<file path="src/rtl/pipe_pkg.sv">
// Shared pipeline-buffer definitions: default field widths and the E/M
// field offsets that stage wrappers use to slice ctrl/data/tag buses.
package pipe_pkg;

    localparam int unsigned CTRL_W_DEF = 4;
    localparam int unsigned DATA_W_DEF = 96;
    localparam int unsigned TAG_W_DEF  = 12;

    // E/M control-bit positions
    localparam int unsigned EM_CTRL_PCSRC    = 0;
    localparam int unsigned EM_CTRL_REGWRITE = 1;
    localparam int unsigned EM_CTRL_MEMWRITE = 2;
    localparam int unsigned EM_CTRL_MEMTOREG = 3;

    // E/M data-word positions (three 32-bit words)
    localparam int unsigned EM_WORD_W         = 32;
    localparam int unsigned EM_DATA_ALUOUT    = 0;
    localparam int unsigned EM_DATA_WRITEDATA = 32;
    localparam int unsigned EM_DATA_RD2       = 64;

    // E/M register-tag positions (three 4-bit tags)
    localparam int unsigned EM_REG_W   = 4;
    localparam int unsigned EM_TAG_WA3 = 0;
    localparam int unsigned EM_TAG_RA1 = 4;
    localparam int unsigned EM_TAG_RA2 = 8;

    // Default-width entry payload as seen by stage wrappers
    typedef struct packed {
        logic [CTRL_W_DEF-1:0] ctrl;
        logic [DATA_W_DEF-1:0] data;
        logic [TAG_W_DEF-1:0]  tag;
    } em_entry_t;

    // Number of valid entries held
    function automatic logic [1:0] occ_count(input logic main_v, input logic skid_v);
        return 2'(main_v) + 2'(skid_v);
    endfunction

endpackage

</file>
<file path="src/rtl/pipe_entry_reg.sv">
// One pipeline entry: valid + ctrl + data + tag register.
// Ports: clk_i/rst_i (async active-high), load_i captures the inputs and sets
// valid, clear_i (priority) drops valid and zeroes ctrl; data/tag are kept.
module pipe_entry_reg
    import pipe_pkg::*;
#(
    parameter int unsigned CTRL_W = CTRL_W_DEF,
    parameter int unsigned DATA_W = DATA_W_DEF,
    parameter int unsigned TAG_W  = TAG_W_DEF
) (
    input  logic              clk_i,
    input  logic              rst_i,
    input  logic              load_i,
    input  logic              clear_i,
    input  logic [CTRL_W-1:0] ctrl_i,
    input  logic [DATA_W-1:0] data_i,
    input  logic [TAG_W-1:0]  tag_i,
    output logic              valid_o,
    output logic [CTRL_W-1:0] ctrl_o,
    output logic [DATA_W-1:0] data_o,
    output logic [TAG_W-1:0]  tag_o
);

    logic              valid_q;
    logic [CTRL_W-1:0] ctrl_q;
    logic [DATA_W-1:0] data_q;
    logic [TAG_W-1:0]  tag_q;

    // Clearing zeroes ctrl so an empty entry is always a harmless bubble
    always_ff @(posedge clk_i or posedge rst_i) begin
        if (rst_i) begin
            valid_q <= 1'b0;
            ctrl_q  <= '0;
            data_q  <= '0;
            tag_q   <= '0;
        end else if (clear_i) begin
            valid_q <= 1'b0;
            ctrl_q  <= '0;
        end else if (load_i) begin
            valid_q <= 1'b1;
            ctrl_q  <= ctrl_i;
            data_q  <= data_i;
            tag_q   <= tag_i;
        end
    end

    assign valid_o = valid_q;
    assign ctrl_o  = ctrl_q;
    assign data_o  = data_q;
    assign tag_o   = tag_q;

endmodule

</file>
<file path="src/rtl/pipe_stage_buffer.sv">
// Elastic pipeline-stage buffer with valid/ready handshake, stall, flush to
// bubble and optional 2-entry skid (SKID=1) giving a registered in_ready.
// Ports: CLK/RESET (async active-high); upstream in_valid/in_ready/in_ctrl/
// in_data/in_tag; flush; downstream out_valid/out_ready/out_ctrl/out_data/
// out_tag; occupancy = number of held entries.
module pipe_stage_buffer
    import pipe_pkg::*;
#(
    parameter int unsigned CTRL_W = CTRL_W_DEF,
    parameter int unsigned DATA_W = DATA_W_DEF,
    parameter int unsigned TAG_W  = TAG_W_DEF,
    parameter int unsigned SKID   = 1
) (
    input  logic              CLK,
    input  logic              RESET,
    input  logic              in_valid,
    output logic              in_ready,
    input  logic [CTRL_W-1:0] in_ctrl,
    input  logic [DATA_W-1:0] in_data,
    input  logic [TAG_W-1:0]  in_tag,
    input  logic              flush,
    output logic              out_valid,
    input  logic              out_ready,
    output logic [CTRL_W-1:0] out_ctrl,
    output logic [DATA_W-1:0] out_data,
    output logic [TAG_W-1:0]  out_tag,
    output logic [1:0]        occupancy
);

    logic              main_v, skid_v;
    logic [CTRL_W-1:0] main_ctrl, skid_ctrl;
    logic [DATA_W-1:0] main_data, skid_data;
    logic [TAG_W-1:0]  main_tag, skid_tag;

    logic accept, drain, main_free;
    logic main_load, main_clr, main_from_skid;
    logic skid_load, skid_clr;
    logic main_v_d, skid_v_d;
    logic [1:0] occ_q;

    logic [CTRL_W-1:0] main_ctrl_in;
    logic [DATA_W-1:0] main_data_in;
    logic [TAG_W-1:0]  main_tag_in;

    // Entry movement: flush wins, then refill main from skid before input
    always_comb begin
        accept         = in_valid && in_ready;
        drain          = main_v && out_ready;
        main_free      = !main_v || drain;
        main_load      = 1'b0;
        main_clr       = 1'b0;
        main_from_skid = 1'b0;
        skid_load      = 1'b0;
        skid_clr       = 1'b0;
        main_v_d       = main_v;
        skid_v_d       = skid_v;
        if (flush) begin
            main_clr = 1'b1;
            skid_clr = 1'b1;
            main_v_d = 1'b0;
            skid_v_d = 1'b0;
        end else if (SKID != 0) begin
            if (main_free) begin
                if (skid_v) begin
                    main_load      = 1'b1;
                    main_from_skid = 1'b1;
                    main_v_d       = 1'b1;
                    skid_load      = accept;
                    skid_clr       = !accept;
                    skid_v_d       = accept;
                end else if (accept) begin
                    main_load = 1'b1;
                    main_v_d  = 1'b1;
                end else if (main_v) begin
                    main_clr = 1'b1;
                    main_v_d = 1'b0;
                end
            end else if (accept) begin
                skid_load = 1'b1;
                skid_v_d  = 1'b1;
            end
        end else begin
            if (accept) begin
                main_load = 1'b1;
                main_v_d  = 1'b1;
            end else if (drain) begin
                main_clr = 1'b1;
                main_v_d = 1'b0;
            end
        end
    end

    always_comb begin
        main_ctrl_in = in_ctrl;
        main_data_in = in_data;
        main_tag_in  = in_tag;
        if (main_from_skid) begin
            main_ctrl_in = skid_ctrl;
            main_data_in = skid_data;
            main_tag_in  = skid_tag;
        end
    end

    pipe_entry_reg #(.CTRL_W(CTRL_W), .DATA_W(DATA_W), .TAG_W(TAG_W)) u_main (
        .clk_i   (CLK),
        .rst_i   (RESET),
        .load_i  (main_load),
        .clear_i (main_clr),
        .ctrl_i  (main_ctrl_in),
        .data_i  (main_data_in),
        .tag_i   (main_tag_in),
        .valid_o (main_v),
        .ctrl_o  (main_ctrl),
        .data_o  (main_data),
        .tag_o   (main_tag)
    );

    if (SKID != 0) begin : g_skid
        logic in_ready_q;

        pipe_entry_reg #(.CTRL_W(CTRL_W), .DATA_W(DATA_W), .TAG_W(TAG_W)) u_skid (
            .clk_i   (CLK),
            .rst_i   (RESET),
            .load_i  (skid_load),
            .clear_i (skid_clr),
            .ctrl_i  (in_ctrl),
            .data_i  (in_data),
            .tag_i   (in_tag),
            .valid_o (skid_v),
            .ctrl_o  (skid_ctrl),
            .data_o  (skid_data),
            .tag_o   (skid_tag)
        );

        // Upstream ready is the registered complement of the next skid valid
        always_ff @(posedge CLK or posedge RESET) begin
            if (RESET) in_ready_q <= 1'b1;
            else       in_ready_q <= !skid_v_d;
        end

        assign in_ready = in_ready_q;
    end else begin : g_noskid
        assign skid_v    = 1'b0;
        assign skid_ctrl = '0;
        assign skid_data = '0;
        assign skid_tag  = '0;
        assign in_ready  = out_ready || !main_v;
    end

    always_ff @(posedge CLK or posedge RESET) begin
        if (RESET) occ_q <= 2'd0;
        else       occ_q <= occ_count(main_v_d, skid_v_d);
    end

    assign out_valid = main_v;
    assign out_ctrl  = main_ctrl;
    assign out_data  = main_data;
    assign out_tag   = main_tag;
    assign occupancy = occ_q;

endmodule

</file>
<file path="config.mk">
export PLATFORM = asap7
export DESIGN_NAME = pipe_stage_buffer
export DESIGN_NICKNAME = d
export VERILOG_FILES = /design/src/rtl/pipe_pkg.sv /design/src/rtl/pipe_entry_reg.sv /design/src/rtl/pipe_stage_buffer.sv
export SDC_FILE = /design/constraint.sdc
export NUM_CORES = 1
export LEC_CHECK = 0
export BUFFER_PORTS_ARGS = -buffer_cell BUFx2_ASAP7_75t_R
export CAP_MARGIN = 20
export CELL_PAD_IN_SITES_DETAIL_PLACEMENT = 0
export CELL_PAD_IN_SITES_GLOBAL_PLACEMENT = 1
export CORE_ASPECT_RATIO = 2
export CORE_MARGIN = 1.2
export CORE_UTILIZATION = 46
export CORNER = BC
export DETAILED_ROUTE_END_ITERATION = 7
export GPL_TIMING_DRIVEN = 0
export PLACE_DENSITY = 0.87
export SETUP_SLACK_MARGIN = 40.0
export SYNTH_ARGS = -nofsm -noshare
export SYNTH_HDL_FRONTEND = slang
export SYNTH_SLANG_ARGS = --single-unit
</file>
<file path="constraint.sdc">
# times in ps, capacitances in fF
create_clock -name CLK -period 690 [get_ports CLK]
set_input_delay 69 -clock CLK [delete_from_list [all_inputs] [get_ports CLK]]
set_output_delay 69 -clock CLK [all_outputs]
set_load 5 [all_outputs]
</file>
# Word level (Yosys, flattened, before mapping)

Cells that the tools add are included.

Register bits: 229
Output and inout bits: 116

Multiplexer cells: 34
Reduce and logical (&&, ||, !) cells: 10
Bitwise operators: 2
Add/subtract/negate cells: 1

Operators with widths:

| kind                | number |
|---|---|
| $mux W96            | 1 |
| $mux W1             | 27 |
| $mux W4             | 5 |
| $mux W12            | 1 |
| $reduce_and A2 Y1   | 2 |
| $reduce_bool A2 Y1  | 2 |
| $logic_not A1 Y1    | 3 |
| $add A1 B1 Y2       | 1 |
| $logic_and A1 B1 Y1 | 2 |
| $not A1 Y1          | 2 |
| $logic_or A1 B1 Y1  | 1 |

# Depth between registers and ports, before layout

Gate-level depths: netlist of the first run.

Depth after elaboration: 7
Gate-level depth with buffers: 7

# Hierarchy

A second synthesis of the first run with hierarchy kept.

Cell total of the unflattened synthesis: 1259
Area, all modules: 171.898 um^2

By module, submodules not included:

| module            | area each (um^2) | cells an instance | sequential area each (um^2) | instances |
|---|---|---|---|---|
| pipe_entry_reg    | 72.725           | 491               | 42.836                      | 2 |
| pipe_stage_buffer | 26.448           | 277               | 1.137                       | 1 |

# Worst setup path after synthesis of the first run

OpenSTA, ideal clock, no wires.

Path kind: input port to flip-flop
From: in out_ready
To: reg g_skid.u_skid.data_q[10], in the netlist g_skid.u_skid.data_o[10]
Required time: 675.4 ps
Library setup time: 14.6 ps
Slack: 487.4 ps
Arrival: 187.9 ps
Cell stages on the path: 7
Path buffers: 3
Path through: OA21x2 OR4x1 BUFx6f BUFx12f BUFx6f NAND2x1 OA21x2

Word-level cells in the longest chain between the ends: 6

RTL lines:

| item                                   | RTL line                | source |
|---|---|---|
| from (decl)                            | pipe_stage_buffer.sv:23 | `input logic out_ready,` |
| $logic_and A1 B1 Y1 (*)                | pipe_stage_buffer.sv:48 | `drain = main_v && out_ready;` |
| $logic_or A1 B1 Y1 (*)                 | pipe_stage_buffer.sv:49 | `main_free = !main_v \|\| drain;` |
| $mux W1                                | pipe_stage_buffer.sv:63 | `if (main_free) begin` |
| $mux W1                                | pipe_stage_buffer.sv:57 | `if (flush) begin` |
| $not A1 Y1 (no source line)            | -                       |  |
| $reduce_and A2 Y1 (no source line) (*) | -                       |  |
| to (signal assigned)                   | pipe_entry_reg.sv:42    | `data_q <= data_i;` |
| to (decl)                              | pipe_entry_reg.sv:26    | `logic [DATA_W-1:0] data_q;` |

Every way passes the cells marked *; elsewhere a longest branch is shown, timed or not.
A chain may end at the register's enable or synchronous reset.

# Final worst setup path of the first run

From: reg g_skid.in_ready_q, in the netlist in_ready
To: out in_ready

RTL lines:

| item                   | RTL line                 | source |
|---|---|---|
| from (decl)            | pipe_stage_buffer.sv:119 | `logic in_ready_q;` |
| from (signal assigned) | pipe_stage_buffer.sv:138 | `else in_ready_q <= !skid_v_d;` |
| to (decl)              | pipe_stage_buffer.sv:17  | `output logic in_ready,` |

No word-level cell between the ends.

==> results.sh, run 1 <==
export IMPL_cts_reportedPaths_clkPinSlew_ps=15
export IMPL_grt_first_pass_wirelength_um=6170
export IMPL_cp_cell_sequence="INVx1 > BUFx2"
export IMPL_layout_cells_most_common="BUFx2"
export IMPL_via_count=11397
export IMPL_post_cts_setup_buffer_count=0
export IMPL_critical_path_top_delay_family="flip-flops"
export IMPL_placed_cell_area_sq_um=200
export IMPL_yosys_area_share_simple_pct=12.3
export IMPL_r2r_setup_slack_ps=465
export IMPL_sequential_share_of_the_synthesized_area_pct=52.1
export IMPL_cts_tree="built"
export IMPL_n_fill_cell=1864
export IMPL_drt_wirelength_per_cell_um=2.35
export IMPL_critical_path_reg2reg_startpoint="g_skid.u_skid.valid_o"
export IMPL_syn_to_final_growth_pct=22.8
export IMPL_register_area_sq_um=86.8
export IMPL_syn_cell_area_sq_um=167
export IMPL_final_cell_mix="277 x BUFx2, 229 x DFFASRHQNx1, 229 x TIEHIx1"
export IMPL_drc=0
export IMPL_power_density_nw_per_um2=7270
export IMPL_h_tree_depth=1
export IMPL_post_synth_top_area_cell="DFFASRHQNx1"
export IMPL_post_layout_nonfiller_instances=1693
export IMPL_crit_arrival_ps=163
export IMPL_row_count=99
export IMPL_clock_skew_ps=5.39
export IMPL_synth_compound_area_share_pct=27.9
export IMPL_least_margin_pin_slew_ps=197
export IMPL_worst_endpoint_required_ps=621
export IMPL_pre_cts_ws_ps=448
export IMPL_synthDominantCellAreaShare_pct=52.1
export IMPL_setup_slack_ps=458
export IMPL_multi_input_comb_area_sq_um=66.8
export IMPL_finalCritPeriodShare_pct=33.7
export IMPL_worst_setup_path_startpoint="in_ready"
export IMPL_placeableCoreArea_sq_um=358
export IMPL_m4_wirelength_um=413
export IMPL_number_of_buffers_and_inverters_on_the_critical_path=2
export IMPL_ir_drop_worst_vdd_v=0.00236
export IMPL_vias_per_cell=6.73
export IMPL_clock_root_buffer="BUFx8"
export IMPL_crit_fanout=6
export IMPL_gpl_final_weighted_congestion=0.561
export IMPL_num_io_pins=233
export IMPL_cts_made_buffers=12
export IMPL_nNetsFinal=1608
export IMPL_area_of_all_placed_cells_without_fillers_sq_um=205
export IMPL_final_max_slew_viol_count=0
export IMPL_insertedDiodeCount=0
export IMPL_die_y_um=29.3
export IMPL_worst_skew_pair_late_latency_ps=63
export IMPL_drive_gt1_share_pct=38.2
export IMPL_postLayoutCoreUtil_pct=57.2
export IMPL_fp_dieW_um=15.9
export IMPL_io_buffers=232
export IMPL_worst_setup_path_endpoint="in_ready"
export IMPL_report_final_setup_viol=0
export IMPL_cpPeakStageDelay_ps=55
export IMPL_grt_start_max_net_pins=94
export IMPL_die_area_sq_um=465
export IMPL_crit_path_end_kind="output port"
export IMPL_post_synth_fa_ha_maj_area_fraction_pct=0
export IMPL_worst_r2r_cell_count=6
export IMPL_grt_pass1_vias=10881
export IMPL_p_leak_nw=90.1
export IMPL_dominant_combinational_cell_family_by_area_after_synthesis="compound AO/OA/AOI/OAI gates"
export IMPL_post_place_cells=1675
export IMPL_cts_hold_fix_buffers=0
export IMPL_max_cap_violations=0
export IMPL_rsz0062_at_grt="no"
export IMPL_number_of_flip_flops_and_latches_in_the_synthesized_netlist=229
export IMPL_setup_tns_ps=0
export IMPL_synth_xor_area_share_pct=0
export IMPL_final_hpwl_dp_um=2990
export IMPL_drt_pass1_iterations=4
export IMPL_timing_critical_path_from_type="flop"
export IMPL_relative_slew_slack_pct=38.3
export IMPL_worst_path_max_delay_cell="DFFASRHQNx1"
export IMPL_count_of_instances_resized_after_the_clock_tree_is_built=0
export IMPL_wl_m2_um=1380
export IMPL_max_clock_freq_ghz=4.31
export IMPL_synthesized_area_divided_by_synthesized_cell_count_sq_um=0.164
export IMPL_yosys_cell_types_count=23
export IMPL_initial_core_util_pct=46.6
export IMPL_wirelength_um=3980
export IMPL_synthesis_yosys_warnings=1
export IMPL_cts_buffer_depth=3
export IMPL_grt_util_all_layers_pct=10.3
export IMPL_run_status="finished clean"
export IMPL_worstReg2RegEnd="u_main.data_o[55]"
export IMPL_crit_cells=2
export IMPL_synth_top_cells_by_area="DFFASRHQNx1 52%, AOI211x1 11%, AO22x1 8.6%"
export IMPL_dr_first_iter_drc_count=187
export IMPL_drt_antenna_violating_nets=0
export IMPL_grt_ovfl_total=0
export IMPL_final_hold_viol_count=0
export IMPL_synth_cells=1015
export IMPL_layout_min_cycle_time_ps=232
export IMPL_hold_path_class="input port to async pin"
export IMPL_crit_path_kind="flop to output port"
export IMPL_routed_wire_length_on_m3_um=2050
export IMPL_tritoncts_num_sinks=229
[cell usage after synthesis]
| library cell | n |
|---|---|
| DFFASRHQNx1 | 229 |
| INVx1 | 125 |
| NAND2x1 | 114 |
| OA21x2 | 113 |
| OR2x2 | 110 |
| AO22x1 | 109 |
| AOI211x1 | 109 |
| BUFx2 | 45 |
| BUFx3 | 29 |
| BUFx6f | 9 |
| OA211x2 | 6 |
| AO222x2 | 3 |
| AND3x1 | 2 |
| AO21x1 | 2 |
| OR3x1 | 2 |
| AND5x1 | 1 |
| AOI21x1 | 1 |
| BUFx12f | 1 |
| BUFx4f | 1 |
| NOR2x1 | 1 |
| OR2x6 | 1 |
| OR4x1 | 1 |
| TIEHIx1 | 1 |
[where the power goes]
part / switching, mW / internal [mW] / leakage (nW)
Combinational: 0.247 / 0.214 / 58.4
Clock: 0.169 / 0.185 / 4.53
Sequential: 0.0738 / 0.599 / 27.2
Total: 0.489 / 0.999 / 90.1
[state kept, by name (all words and copies together) (netlist names)]
| register | count |
|---|---|
| g_skid.u_skid.ctrl_o | 4 |
| g_skid.u_skid.data_o | 96 |
| g_skid.u_skid.tag_o | 12 |
| g_skid.u_skid.valid_o | 1 |
| in_ready | 1 |
| occupancy | 2 |
| u_main.ctrl_o | 4 |
| u_main.data_o | 96 |
| u_main.tag_o | 12 |
| u_main.valid_o | 1 |
[cell type report]
cell class                      instances  area share, %
Clock inverter                          1         0.0356
Tie cell                              229           4.89
Sequential cell                       229           42.4
Buffer                                 85           3.67
Tap cell                              198           2.82
Timing Repair Buffer                  234           8.58
Clock buffer                           17           2.22
Inverter                              125           2.70
Multi-Input combinational cell        575           32.7
[how the worst min path moves through the flow]
stage | from | to | slack (ps) | cells past startpoint
4_1_cts | flush | u_main.valid_o | 12 | 2
3_3_place_gp | u_main.ctrl_o[3] | u_main.ctrl_o[3] | 46 | 2
6_report | RESET | u_main.data_o[36] | 16 | 2
2_1_floorplan | g_skid.u_skid.data_o[10] | g_skid.u_skid.data_o[10] | 48 | 2
3_5_place_dp | u_main.ctrl_o[3] | u_main.ctrl_o[3] | 48 | 2
5_1_grt | flush | u_main.valid_o | 13 | 2
[stage by stage]
| stage | hold WS, ps | power (mW) |
|---|---|---|
| detailed placement | 47.6 | 1.14 |
| CTS | 12.2 | 1.50 |
| global placement | 46.3 | 1.14 |
| global route | 12.6 | 1.53 |
| floorplan | 48.1 | 1.04 |
| finish | 15.7 | 1.49 |
[metal layers]
metal  vias up  GRT usage [%]  part of all wire [%]
M7           -              0                     0
M6           0              0                     0
M5           0           2.39                   3.2
M4         108           3.64                    10
M3         701           22.0                    52
M2        6444           22.4                    35
M1        4144              -                     -
[worst reg2reg max path: stages (launching register included)]
cell         delay [ps]
DFFASRHQNx1          60
INVx1                15
BUFx3                24
BUFx2                34
BUFx2                41
AOI211x1             17
AO22x1               20
[logic make-up after synthesis]
logic type,after synthesis
AO/OA/AOI/OAI,343
buffers and inverters,210
flip-flops,229
other,1
AND/OR/NAND/NOR,232
Power figures use the tool's default switching activity.
==> inputs of run 2 (changes only) <==
CORE_UTILIZATION = 42   (was 46)
PLACE_DENSITY = 0.84   (was 0.87)
clock period = 200 ps   (was 690 ps; I/O delays follow)
==> results.sh, run 2 (synthesized netlist as in run 1, its figures left out) <==
export IMPL_max_clock_freq_ghz=4.89
export IMPL_grt_util_m2_pct=22.5
export IMPL_final_cell_mix="519 x BUFx2, 229 x DFFASRHQNx1, 229 x TIEHIx1"
export IMPL_final_max_slew_viol_count=0
export IMPL_grt_ovfl_total=0
export IMPL_crit_path_end_kind="flop"
export IMPL_grt_busiest_layer="M3"
export IMPL_p_leak_nw=147
export IMPL_crit_arrival_ps=251
export IMPL_cts_made_buffers=13
export IMPL_failed_checks="setup timing"
export IMPL_syn_to_final_growth_pct=55.2
export IMPL_relative_slew_slack_pct=38.2
export IMPL_placed_cell_area_sq_um=203
export IMPL_critical_path_reg2reg_startpoint="g_skid.u_skid.valid_o"
export IMPL_crit_path_kind="flop to flop"
export IMPL_fp_dieW_um=16.5
export IMPL_worst_setup_path_endpoint="g_skid.u_skid.data_o[66]"
export IMPL_pre_cts_ws_ps=-17.3
export IMPL_run_status="complete, but fails checks"
export IMPL_worst_r2r_cell_count=7
export IMPL_grt_pass1_vias=13086
export IMPL_clock_skew_ps=8.22
export IMPL_insertedDiodeCount=0
export IMPL_via_count=13639
export IMPL_drt_antenna_violating_nets=0
export IMPL_die_y_um=30.6
export IMPL_placeableCoreArea_sq_um=390
export IMPL_report_final_setup_viol=67
export IMPL_cts_reportedPaths_clkPinSlew_ps=20
export IMPL_worst_setup_path_startpoint="g_skid.u_skid.valid_o"
export IMPL_area_of_all_placed_cells_without_fillers_sq_um=259
export IMPL_worstReg2RegEnd="g_skid.u_skid.data_o[66]"
export IMPL_row_count=103
export IMPL_gpl_final_weighted_congestion=0.542
export IMPL_die_area_sq_um=504
export IMPL_max_cap_violations=0
export IMPL_drc=0
export IMPL_use_m4_pct=2.29
export IMPL_final_hpwl_dp_um=2920
export IMPL_least_margin_pin_slew_ps=198
export IMPL_grt_util_all_layers_pct=10.7
export IMPL_io_buffers=232
export IMPL_totalPowerFinal_mw=5.80
export IMPL_vias_per_cell=6.34
export IMPL_initial_core_util_pct=42.7
export IMPL_worst_skew_pair_late_latency_ps=65
export IMPL_layout_cells_most_common="BUFx2"
export IMPL_drt_pass1_iterations=5
export IMPL_worst_endpoint_required_ps=246
export IMPL_wirelength_um=4730
export IMPL_h_tree_depth=1
export IMPL_final_hold_viol_count=0
export IMPL_num_io_pins=233
export IMPL_drt_wirelength_per_cell_um=2.20
export IMPL_layout_min_cycle_time_ps=204
export IMPL_rsz0062_at_grt="yes"
export IMPL_ir_drop_worst_vdd_v=0.0113
export IMPL_power_density_nw_per_um2=22400
export IMPL_cts_buffer_depth=3
export IMPL_nNetsFinal=2054
export IMPL_grt_start_max_net_pins=92
export IMPL_cts_tree="built"
export IMPL_hold_path_class="input port to flop"
export IMPL_finalCritPeriodShare_pct=102
export IMPL_clock_root_buffer="BUFx8"
export IMPL_crit_fanout=10
export IMPL_r2r_setup_slack_ps=-4
export IMPL_dr_first_iter_drc_count=238
export IMPL_grt_m3_usage_pct=24.5
export IMPL_setup_slack_ps=-4.45
export IMPL_timing_critical_path_from_type="flop"
export IMPL_setup_tns_ps=-133
export IMPL_tritoncts_num_sinks=229
export IMPL_grt_first_pass_wirelength_um=6970
export IMPL_drive_gt1_share_pct=60.4
run 2: repair_timing:
item                       4_1_cts  5_1_grt
setup buffers                   18       37
hold endpoints to repair       292       12
hold buffers                   349       12
gates resized for setup        183      272
pin swaps                       54       72
setup endpoints to repair      252      307
gates cloned                    18       11
run 2: layout make-up:
class                   count  area (sq um)
fillers                  1741           132
clock buffers              16          4.27
tie cells                 229          10.0
flip-flops and latches    229          86.8
repair buffers            679          57.6
inverters                 125          5.64
plain buffers              85          15.4
multi-input cells         575          71.2
clock inverters             6          1.79
well taps                 206          6.01
run 2: critical path, stage by stage, from the launching register on:
cell         delay [ps]
DFFASRHQNx1          49
OA21x2               19
OR4x1                29
BUFx6f               17
BUFx6f               17
BUFx12f              17
NAND2x1              11
OA21x2               17
run 2: per-stage QoR:
stage	hold WS (ps)	cells	util, %
3_3_place_gp	30.9	1681	51.9
5_1_grt	0.360	2150	66.2
2_1_floorplan	14.0	1243	-
4_1_cts	-6.73	2090	62.8
3_5_place_dp	31.5	1683	52.1
6_report	2.92	2150	66.2
run 2: how the worst min path moves through the flow:
stage,startpoint,end,cells after the start
4_1_cts,in_data[78],g_skid.u_skid.data_o[78],4
3_5_place_dp,flush,u_main.valid_o,2
6_report,in_data[17],g_skid.u_skid.data_o[17],5
5_1_grt,in_data[23],g_skid.u_skid.data_o[23],5
2_1_floorplan,flush,u_main.valid_o,1
3_3_place_gp,flush,u_main.valid_o,2
run 2: power by group:
group / total [mW] / internal [mW] / leakage, nW / switching, mW
Sequential: 2.36 / 2.07 / 27.2 / 0.295
Clock: 1.33 / 0.643 / 5.11 / 0.691
Combinational: 2.11 / 1.14 / 115 / 0.972
Total: 5.80 / 3.85 / 147 / 1.96
run 2: layer usage:
layer  routed length [um]  part of all wire [%]
M3                   2620                    55
M2                   1540                    33
M5                    124                   2.6
M4                    443                   9.4
M6                      0                     0
M7                      0                     0
==> inputs of run 3 (changes only) <==
SETUP_SLACK_MARGIN = not set   (was 40.0)
==> results.sh, run 3 (synthesized netlist as in run 1, its figures left out) <==
export IMPL_run_status="complete, but fails checks"
export IMPL_failed_checks="setup timing"
export IMPL_final_hold_viol_count=0
export IMPL_drive_gt1_share_pct=51.0
export IMPL_grt_start_max_net_pins=60
export IMPL_holdPathStages=5
export IMPL_io_buffers=232
export IMPL_worst_skew_pair_late_latency_ps=65
export IMPL_die_y_um=30.6
export IMPL_placeableCoreArea_sq_um=390
export IMPL_pre_cts_ws_ps=-17.8
export IMPL_clock_skew_ps=7.53
export IMPL_crit_path_end_kind="flop"
export IMPL_hold_path_class="input port to flop"
export IMPL_multi_input_comb_area_sq_um=67.5
export IMPL_clock_root_buffer="BUFx8"
export IMPL_dr_first_iter_drc_count=175
export IMPL_cts_buffer_depth=3
export IMPL_timing_critical_path_from_type="flop"
export IMPL_routed_wire_length_on_m3_um=2330
export IMPL_setup_slack_ps=-8.97
export IMPL_cts_made_buffers=13
export IMPL_least_margin_pin_slew_ps=122
export IMPL_m4_wirelength_um=444
export IMPL_wirelength_um=4410
export IMPL_ir_drop_worst_vdd_v=0.0103
export IMPL_insertedDiodeCount=0
export IMPL_via_count=13094
export IMPL_setup_tns_ps=-319
export IMPL_rsz0062_at_grt="yes"
export IMPL_worst_endpoint_required_ps=247
export IMPL_h_tree_depth=1
export IMPL_gpl_final_weighted_congestion=0.543
export IMPL_layout_cells_most_common="BUFx2"
export IMPL_grt_util_all_layers_pct=10.4
export IMPL_drt_antenna_violating_nets=0
export IMPL_max_cap_violations=0
export IMPL_syn_to_final_growth_pct=42.3
export IMPL_worst_r2r_cell_count=8
export IMPL_cts_reportedPaths_clkPinSlew_ps=20
export IMPL_cts_tree="built"
export IMPL_max_clock_freq_ghz=4.79
export IMPL_fp_dieW_um=16.5
export IMPL_initial_core_util_pct=42.7
export IMPL_final_max_slew_viol_count=0
export IMPL_crit_path_kind="flop to flop"
export IMPL_drt_pass1_iterations=4
export IMPL_row_count=103
export IMPL_final_cell_mix="605 x BUFx2, 229 x DFFASRHQNx1, 229 x TIEHIx1"
export IMPL_wl_m2_um=1500
export IMPL_p_leak_nw=117
export IMPL_drt_wirelength_per_cell_um=2.12
export IMPL_n_fill_cell=1897
export IMPL_die_area_sq_um=504
export IMPL_tritoncts_num_sinks=229
export IMPL_power_density_nw_per_um2=22800
export IMPL_nNetsFinal=1978
export IMPL_final_hpwl_dp_um=3050
export IMPL_crit_arrival_ps=256
export IMPL_grt_ovfl_total=0
export IMPL_register_area_sq_um=86.8
export IMPL_layout_min_cycle_time_ps=209
export IMPL_finalCritPeriodShare_pct=104
export IMPL_grt_pass1_vias=12844
export IMPL_drc=0
export IMPL_vias_per_cell=6.31
export IMPL_num_io_pins=233
export IMPL_relative_slew_slack_pct=61.8
export IMPL_crit_fanout=7
export IMPL_report_final_setup_viol=85
export IMPL_grt_first_pass_wirelength_um=6770
-- run 3: changes by cell type in the layout (fill, tap and decap cells not counted), sizes merged --
cell	previous run	this run
CKINVDC	4	1
INV	127	128
OR2	111	112
BUF	780	705
-- run 3: layout make-up --
| cell class | count | share of cell area [%] |
|---|---|---|
| Timing Repair Buffer | 605 | 19.5 |
| Buffer | 82 | 4.14 |
| Sequential cell | 229 | 36.6 |
| Inverter | 125 | 2.34 |
| Multi-Input combinational cell | 576 | 28.5 |
| Clock inverter | 4 | 0.301 |
| Tap cell | 206 | 2.53 |
| Tie cell | 229 | 4.22 |
| Clock buffer | 18 | 1.92 |
-- run 3: path summary, 6_finish.rpt --
path	to	from	slack (ps)
max	g_skid.u_skid.data_o[61]	u_main.valid_o	-9
min in group asynchronous	u_main.data_o[39]	RESET	8
max in group asynchronous	in_ready	RESET	68
min	g_skid.u_skid.data_o[90]	in_data[90]	4
min reg2reg	u_main.ctrl_o[3]	u_main.ctrl_o[3]	47
max reg2reg	g_skid.u_skid.data_o[61]	u_main.valid_o	-9
-- run 3: where the power goes --
| part | internal, mW | total [mW] | switching [mW] |
|---|---|---|---|
| combinational | 0.888 | 1.80 | 0.907 |
| clock | 0.655 | 1.30 | 0.641 |
| sequential | 2.07 | 2.32 | 0.259 |
| total | 3.61 | 5.42 | 1.81 |
-- run 3: critical path: stages (launching register included) --
cell and delay, ps:
DFFASRHQNx1 46, OA21x2 21, OR4x1 29, BUFx6f 16
BUFx12f 13, BUFx12f 14, BUFx12f 18, NAND2x2 8
OA21x2 16
-- run 3: routing by layer --
layer	vias up	GRT usage (%)	share of wire [%]
M3	796	23.5	53
M2	7308	21.9	34
M4	102	2.69	10
M7	-	0	0
M1	4888	-	-
M6	0	0	0
M5	0	2.09	3.0
-- run 3: timing repair --
action | in CTS | in global routing
setup buffers | 14 | 1
pin swaps | 2 | 3
gates resized for setup | 55 | 52
cloned | 4 | 2
hold buffers | 345 | 6
endpoints found under the setup margin | 211 | 209
hold endpoints to repair | 294 | 6
-- run 3: metrics by stage --
stage	hold slack, ps	std cells	utilization (%)	area [sq um]	power, mW
2_1_floorplan	14.0	1243	-	177	3.56
3_3_place_gp	30.2	1681	51.1	200	3.93
3_5_place_dp	30.6	1684	51.4	201	3.95
4_1_cts	-6.17	2066	60.2	235	5.41
5_1_grt	1.35	2074	60.8	237	5.57
6_report	3.62	2074	60.8	237	5.42
